===== config.mk =====
export PLATFORM = ihp-sg13g2
export DESIGN_NAME = sad_disparity_scheduler
export DESIGN_NICKNAME = d
export VERILOG_FILES = /design/src/rtl/sad_disparity_scheduler_pkg.sv /design/src/rtl/sad_disparity_scheduler_min_tracker.sv /design/src/rtl/sad_disparity_scheduler.sv
export SDC_FILE = /design/constraint.sdc
export NUM_CORES = 1
export LEC_CHECK = 0
export ABC_AREA = 0
export BUFFER_PORTS_ARGS = -buffer_cell sg13g2_buf_2
export CAP_MARGIN = 0
export CORE_MARGIN = 22
export CORE_UTILIZATION = 40
export CTS_CLUSTER_SIZE = 7
export DETAILED_ROUTE_END_ITERATION = 16
export PLACE_DENSITY_LB_ADDON = 0.25
export SYNTH_ARGS = -nofsm -noshare
export SYNTH_HDL_FRONTEND = slang
export SYNTH_SLANG_ARGS = --single-unit

===== constraint.sdc =====
create_clock -name clk -period 1.35 [get_ports clk]
set_input_delay 0.135 -clock clk [delete_from_list [all_inputs] [get_ports clk]]
set_output_delay 0.135 -clock clk [all_outputs]
set_load 0.1 [all_outputs]

===== src/rtl/sad_disparity_scheduler_pkg.sv =====
// Shared types and defaults for the stereo SAD disparity search blocks.
package stereo_pkg;

  localparam int MAX_DISP_DEF = 64;
  localparam int DISP_W_DEF   = 6;
  localparam int COL_W_DEF    = 10;
  localparam int SAD_W_DEF    = 12;

  localparam logic [SAD_W_DEF-1:0] SAD_MAX = '1;

  typedef enum logic [1:0] {
    IDLE,
    ISSUE,
    DRAIN,
    DONE
  } state_t;

endpackage


===== src/rtl/sad_disparity_scheduler_min_tracker.sv =====
// Running minimum / argmin register for SAD results; strict-less update keeps
// the smallest disparity on ties.
module sad_min_tracker
  import stereo_pkg::*;
#(
  parameter int DISP_W = DISP_W_DEF,
  parameter int SAD_W  = SAD_W_DEF
) (
  input  logic              clk,
  input  logic              rst_n,
  input  logic              clear,
  input  logic              upd,
  input  logic [SAD_W-1:0]  sad,
  input  logic [DISP_W-1:0] idx,
  output logic [SAD_W-1:0]  min_sad,
  output logic [DISP_W-1:0] best
);

  always_ff @(posedge clk or negedge rst_n) begin
    if (!rst_n) begin
      min_sad <= '0;
      best    <= '0;
    end else if (clear) begin
      min_sad <= '1;
      best    <= '0;
    end else if (upd && (sad < min_sad)) begin
      min_sad <= sad;
      best    <= idx;
    end
  end

endmodule


===== src/rtl/sad_disparity_scheduler.sv =====
// Walks one window job across the disparity range, issuing one candidate per
// cycle, and reports the disparity with the smallest returned SAD.
module sad_disparity_scheduler
  import stereo_pkg::*;
#(
  parameter int MAX_DISP = MAX_DISP_DEF,
  parameter int DISP_W   = DISP_W_DEF,
  parameter int COL_W    = COL_W_DEF,
  parameter int SAD_W    = SAD_W_DEF,
  parameter int SAD_LAT  = 1
) (
  input  logic              clk,
  input  logic              rst_n,
  input  logic              job_valid,
  output logic              job_ready,
  input  logic [COL_W-1:0]  job_col,
  output logic              sad_req_valid,
  output logic [DISP_W-1:0] sad_req_disp,
  input  logic              sad_rsp_valid,
  input  logic [SAD_W-1:0]  sad_rsp,
  output logic              res_valid,
  input  logic              res_ready,
  output logic [DISP_W-1:0] res_disp,
  output logic [SAD_W-1:0]  res_sad
);

  // The scheduler only counts responses, so any fixed latency >= 1 works.
  if ((SAD_LAT < 1) || (MAX_DISP < 2) || ((1 << DISP_W) < MAX_DISP)) begin : g_param_check
    $error("sad_disparity_scheduler: illegal parameter combination");
  end

  localparam logic [COL_W-1:0]  COL_CAP  = COL_W'(MAX_DISP - 1);
  localparam logic [DISP_W-1:0] DISP_CAP = DISP_W'(MAX_DISP - 1);

  state_t            state;
  logic [DISP_W-1:0] last;
  logic [DISP_W-1:0] rsp_cnt;
  logic [DISP_W-1:0] job_last;
  logic              accept;
  logic              rsp_live;

  // Never search past column 0 of the right image.
  assign job_last = (job_col > COL_CAP) ? DISP_CAP : DISP_W'(job_col);
  assign accept   = (state == IDLE) && job_valid;
  assign rsp_live = sad_rsp_valid && ((state == ISSUE) || (state == DRAIN));

  always_ff @(posedge clk or negedge rst_n) begin
    if (!rst_n) begin
      state         <= IDLE;
      job_ready     <= 1'b1;
      sad_req_valid <= 1'b0;
      sad_req_disp  <= '0;
      rsp_cnt       <= '0;
      last          <= '0;
      res_valid     <= 1'b0;
    end else begin
      case (state)
        IDLE: begin
          if (job_valid) begin
            last          <= job_last;
            sad_req_disp  <= '0;
            rsp_cnt       <= '0;
            sad_req_valid <= 1'b1;
            job_ready     <= 1'b0;
            state         <= ISSUE;
          end
        end
        ISSUE: begin
          if (sad_req_disp == last) begin
            sad_req_valid <= 1'b0;
            state         <= DRAIN;
          end else begin
            sad_req_disp <= sad_req_disp + 1'b1;
          end
          // The final response always lands in DRAIN, so ISSUE only advances.
          if (sad_rsp_valid && (rsp_cnt != last)) begin
            rsp_cnt <= rsp_cnt + 1'b1;
          end
        end
        DRAIN: begin
          if (sad_rsp_valid) begin
            if (rsp_cnt == last) begin
              res_valid <= 1'b1;
              state     <= DONE;
            end else begin
              rsp_cnt <= rsp_cnt + 1'b1;
            end
          end
        end
        DONE: begin
          if (res_ready) begin
            res_valid <= 1'b0;
            job_ready <= 1'b1;
            state     <= IDLE;
          end
        end
        default: begin
          state     <= IDLE;
          job_ready <= 1'b1;
        end
      endcase
    end
  end

  sad_min_tracker #(
    .DISP_W (DISP_W),
    .SAD_W  (SAD_W)
  ) u_min (
    .clk     (clk),
    .rst_n   (rst_n),
    .clear   (accept),
    .upd     (rsp_live),
    .sad     (sad_rsp),
    .idx     (rsp_cnt),
    .min_sad (res_sad),
    .best    (res_disp)
  );

endmodule


-- Yosys cells after proc, flatten, opt, wreduce, memory -nomap -nowiden
Index checks and enable logic that the tools add are counted.
- register bits: 41
- input bits: 27
- output and inout bits: 27
- word-level logic and storage cells: 73
- add/subtract/negate cells: 2
- magnitude comparators: 2
- equality and inequality tests: 14
- mux-type cells: 28
- reductions and logical operators: 18
- operator list (kind ; number):
    6-bit two-way mux ; 8
    12-bit two-way mux ; 2
    6-bit one-hot mux with 3 select lines ; 1
    6-bit by 1-bit adder with 6-bit output (second input constant) ; 2
    6-bit equality test ; 2
    12-bit less-than comparator ; 1
    6-bit one-hot mux with 2 select lines ; 1
    10-bit by 6-bit > comparator with 1-bit output (second input constant) ; 1
    2-bit two-way mux ; 5
    2-bit inequality test (second input constant) ; 5
    5-bit AND reduction ; 2
    3-bit AND reduction ; 3
    2-bit one-hot mux with 4 select lines ; 1
    2-bit nonzero test ; 4
    1-bit two-way mux ; 7
    2-bit by 1-bit inequality test with 1-bit output (second input constant) ; 3
    6-bit inequality test ; 1
    1-bit one-hot mux with 2 select lines ; 3
    2-bit equality test (second input constant) ; 2
    1-bit logical AND ; 4
    4-bit AND reduction ; 1
    3-bit nonzero test ; 1
    2-bit by 1-bit equality test with 1-bit output (second input constant) ; 1
    2-bit zero test ; 1
    other kinds (2) ; 2

-- Logic depth before layout (Yosys ltp)
- depth after elaboration: 6
- mapped depth: 8
- mapped depth without buffers: 6

-- Cells and area by module
From an unflattened synthesis, not the netlist that was laid out.
- cells, all modules: 266
- area total of the unflattened synthesis: 4388.8 sq um
- modules (own cells, without submodules) (module ; times used ; cells an instance ; area each (sq um) ; seq. area each (sq um)):
    sad_disparity_scheduler ; 1 ; 148 ; 2347.6 ; 1126.7
    sad_min_tracker ; 1 ; 118 ; 2041.1 ; 881.8

-- Least setup slack after synthesis
OpenSTA, ideal clock, no wires.
- path kind: register -> register
- from: reg u_min.min_sad[10]
- to: reg u_min.best[1]
- data arrival time: 1391 ps
- required time: 1228 ps
- path slack: -163 ps
- cell stages (with the launch flop): 9
- clock period less this slack: 1513 ps
- path through: dfrbpq_1 nand2b_1 nand4_1 a21oi_2 nand3_1 o21ai_1 buf_8 buf_16 mux2_1
- longest elaborated chain between the ends: 3
- ends and longest elaborated chain (item ; line ; RTL):
    from (decl) ; sad_disparity_scheduler_min_tracker.sv:15 ; output logic [SAD_W-1:0] min_sad,
    from (signal assigned) ; sad_disparity_scheduler_min_tracker.sv:21 ; min_sad <= '0;
    from (signal assigned) ; sad_disparity_scheduler_min_tracker.sv:24 ; min_sad <= '1;
    from (signal assigned) ; sad_disparity_scheduler_min_tracker.sv:27 ; min_sad <= sad;
    12-bit less-than comparator ; sad_disparity_scheduler_min_tracker.sv:26 ; end else if (upd && (sad < min_sad)) begin
    1-bit logical AND ; sad_disparity_scheduler_min_tracker.sv:26 ;
    2-bit nonzero test (no source line) ; - ;
    to (signal assigned) ; sad_disparity_scheduler_min_tracker.sv:28 ; best <= idx;
    to (decl) ; sad_disparity_scheduler_min_tracker.sv:16 ; output logic [DISP_W-1:0] best
Every way passes these cells.
A chain may end at the register's enable or synchronous reset.

-- Worst setup path in the final report
- from: reg u_min.min_sad[10]
- to: reg u_min.min_sad[2]
- longest elaborated chain between the ends: 3
- ends and longest elaborated chain (item ; line):
    12-bit less-than comparator ; sad_disparity_scheduler_min_tracker.sv:26
    1-bit logical AND ; sad_disparity_scheduler_min_tracker.sv:26
    2-bit nonzero test (no source line) ; -
Every way passes these cells.

==> metrics.md <==
| Metric | Value |
|---|---|
| Final HPWL DP | about 6.0 mm |
| Min Tclk post-route | 1.24 ns |
| Internal | 3.24 mW |
| Pre-CTS setup slack | 0.0690 ns |
| Hold buffers post-CTS | 0 |
| Final setup TNS | 0 ns |
| CTS resizes | 0 |
| Hold Violations, Final | 0 |
| Max-fanout violation count | 0 |
| Initial Util | just over 40% |
| Crit path DAT | about 1.4 ns |
| Syn Inst Count | between 200 and 250 |
| First-pass GRT wire length | about 12 mm |
| Power Density | 1100 nW/um^2 |
| Sequential share of power | 46.1% |
| 1st-iter DRT viols | 57 |
| Dpl cell area | ~4600 um^2 |
| Max-cap violations | 0 |
| Final net count | roughly 340 |
| Die Area | slightly above 20000 um^2 |
| CTS H-tree lvls | 3 |
| Syn avg cell area | about 17 um^2 |
| # rows | 26 |
| Worst reg2reg path depth | 7 |
| DRC violations left | 0 |
| Seq/Total Area, Yosys | roughly 50% |
| Port Buf Inserts | 53 |
| Buffer count from post-CTS setup fixing | 0 |
| WP data required | ~1.5 ns |
| Well-Tap Cells | 0 |
| Critical Path, Cell by Cell | nand2b_1, nand4_1, a21oi_2, nand3_1, o21ai_1, buf_2, mux2_2 |
| Global-route Metal3 utilization | between 8 and 9% |
| Fmax | around 810 MHz |
| Final Max Slew Viols | 0 |
| Yosys reg bits | 41 |
| Tcrit/Tclk final | between 90% and 100% |
| R2R setup slack | around 0.11 ns |
| Vias in the first global route | between 1500 and 2000 |
| Clock latency on the worst-skew pair | 0.24 ns |
| Synth Cell Area | approximately 4000 um^2 |
| Crit path max fanout | 6 |
| CTS root buf | buf_4 |
| First drt pass iteration count | 4 |
| Grt Metal2 use | approximately an eighth |
| Critical Path Start Type | register |
| Crit-path slowest cell | dfrbpq_2 |
| Avg Vias per Cell | roughly 5.6 |
| Clock Sinks | between 40 and 50 |
| Worst VDD drop | just over 0.008 V |
| Status | finished clean |
| Final setup fails | 0 |
| RSZ-0062 raised after global routing | no |
| Crit Path Class | register to register |
| Area grow syn2layout | 19.2% |
| Top Usage Layer GRT | Metal2 |
| Critical register-to-register path startpoint | u_min.min_sad[10] |
| Slowest stage delay, CP | about 0.20 ns |
| Slew HR | just under 90% |
| Maximum root-to-sink buffer count | 2 |
| Clk pwr share | 10.6% |
| Net switching power | about 2.0 mW |
| Final Cell Area | ~4800 um^2 |
| Clock slew at reported path FFs | ~0.05 ns |
| Final GP Congestion | 0.489 |
| Die height | 144 um |
| Yosys Warn Count | 1 |
| CP Capture Type | register |
| I/O pin total | 54 |
| CTS tree | built |
| Library cells used by synthesis | 29 |
| Worst-margin pin slew | approximately 0.27 ns |
| Combinational share of power | 43.4% |
| Cts bufs inserted | 9 |
| Die W | about 140 um |
| Final WS setup | between 0.1 and 0.15 ns |
| P_leak | around 330 nW |
| Hold Path Sink | last[2] |
| Crit Reg-Reg Endpoint | u_min.min_sad[2] |
| Remaining global-route overflow | 0 |
| Fillers | 591 |
| DRT antenna net count | 0 |
| Sw Share | a little under two fifths |
| Total routed wirelength | ~7.6 mm |
| Vias | 1759 |
| Hold Path Depth | 3 |
| Hold WC Path Type | input port to register |
| Clk_skew | 0.00709 ns |
| Initial antenna violation count | 0 |
| Wire per inst | between 20 and 25 um |
| Total track usage | approximately 5.2% |
| Largest net degree at the start of global routing | 9 |
| Syn_nets | 258 |
| Hold Crit Start | job_col[2] |
| Fraction of final layout cells sized beyond drive strength 1 | 29.3% |
| N_diodes | 0 |
| Core area | 9770 um^2 |
| GR Layer Usage Metal4 | 0% |
==> critical path: cells and delay by family, from the launching register on <==
family | cells | cell delay (ns)
AO/OA/AOI/OAI | 2 | 0.24
buffers and inverters | 1 | 0.17
flip-flops | 1 | 0.20
multiplexers | 1 | 0.19
AND/OR/NAND/NOR | 3 | 0.32
==> layout make-up <==
cell class	count	area, um^2	share of cell area (%)
flip-flops and latches	41	2030	42.7
multi-input cells	160	1770	37.2
repair buffers	75	670	14.1
clock buffers	9	131	2.75
inverters	22	120	2.52
clock inverters	7	38.1	0.801
==> Yosys cell counts (all sizes together) <==
cell,n,area [um^2]
and2,3,27.2
nand2b,12,114
a21o,1,12.7
xnor2,2,29.0
nor3,1,9.07
nor2b,9,81.6
buf,8,114
a221oi,3,43.5
a21oi,11,105
xor2,15,218
mux2,19,359
dfrbpq,41,2010
or2,13,120
nand4,2,21.8
inv,22,120
a22oi,5,54.2
nand2,11,79.8
nand3,7,63.5
nor4,3,32.7
o21ai,20,181
nor2,18,131
nand3b,5,63.5
==> registers in the layout, summed over array words and instances, names as in the netlist <==
register / cells
sad_req_valid: 1
res_valid: 1
u_min.min_sad: 12
rsp_cnt: 6
last: 6
state: 2
sad_req_disp: 6
u_min.best: 6
job_ready: 1
==> metrics by stage <==
stage / cells / util (%) / hold WS, ns / total power, mW
2_1_floorplan: 231 / - / 0.232 / 4.27
3_3_place_gp: 298 / 46.7 / 0.301 / 4.66
5_1_grt: 314 / 48.7 / 0.0438 / 5.48
6_report: 314 / 48.7 / 0.0625 / 5.23
4_1_cts: 314 / 48.4 / 0.0540 / 5.25
3_5_place_dp: 298 / 46.7 / 0.304 / 4.70
==> layer usage <==
| metal | routed length, um | up-vias | part of all wire, % |
|---|---|---|---|
| Metal5 | 0 | - | 0 |
| Metal4 | 78 | 0 | 1.0 |
| Metal3 | 3640 | 14 | 48 |
| Metal2 | 3860 | 781 | 51 |
| Metal1 | - | 964 | - |
==> worst max-delay path by stage <==
stage | start | endpoint | slack [ns]
5_1_grt | u_min.min_sad[10] | u_min.min_sad[2] | 0.03
6_report | u_min.min_sad[10] | u_min.min_sad[2] | 0.11
4_1_cts | sad_req_disp[2] | sad_req_disp[1] | 0.04
2_1_floorplan | sad_req_disp[5] | sad_req_disp[4] | 0.002
3_5_place_dp | u_min.min_sad[10] | u_min.best[5] | 0.07
3_3_place_gp | sad_rsp[10] | u_min.min_sad[11] | 0.10
==> cells by family after synthesis <==
group,Yosys count,share of synthesized area (%)
multiplexers,19,9.00
buffers and inverters,30,5.87
AO/OA/AOI/OAI,40,9.95
flip-flops,41,50.3
AND/OR/NAND/NOR,84,18.6
XOR/XNOR,17,6.18
==> power by group through the flow <==
stage                     Clock, mW  Combinational, mW  Sequential, mW
after floorplan                   0               1.06            3.21
after global placement            0               2.23            2.43
after detailed placement          0               2.26            2.44
after CTS                     0.566               2.27            2.42
after global routing          0.616               2.41            2.45
final                         0.553               2.27            2.41
==> cells in the final DEF (no fill, tap or decap), types with 5 or more instances in the layout <==
master,count
nand3b_1,5
buf_1,17
or2_1,12
nor2b_1,9
buf_2,56
a22oi_1,5
a21oi_1,8
mux2_1,11
inv_1,29
xor2_1,15
buf_4,10
nor2_1,18
nand2_1,11
nand3_1,7
mux2_2,8
nand2b_1,11
dfrbpq_1,30
o21ai_1,20
dfrbpq_2,11
Note: power is estimated with default switching activity, not from simulation.
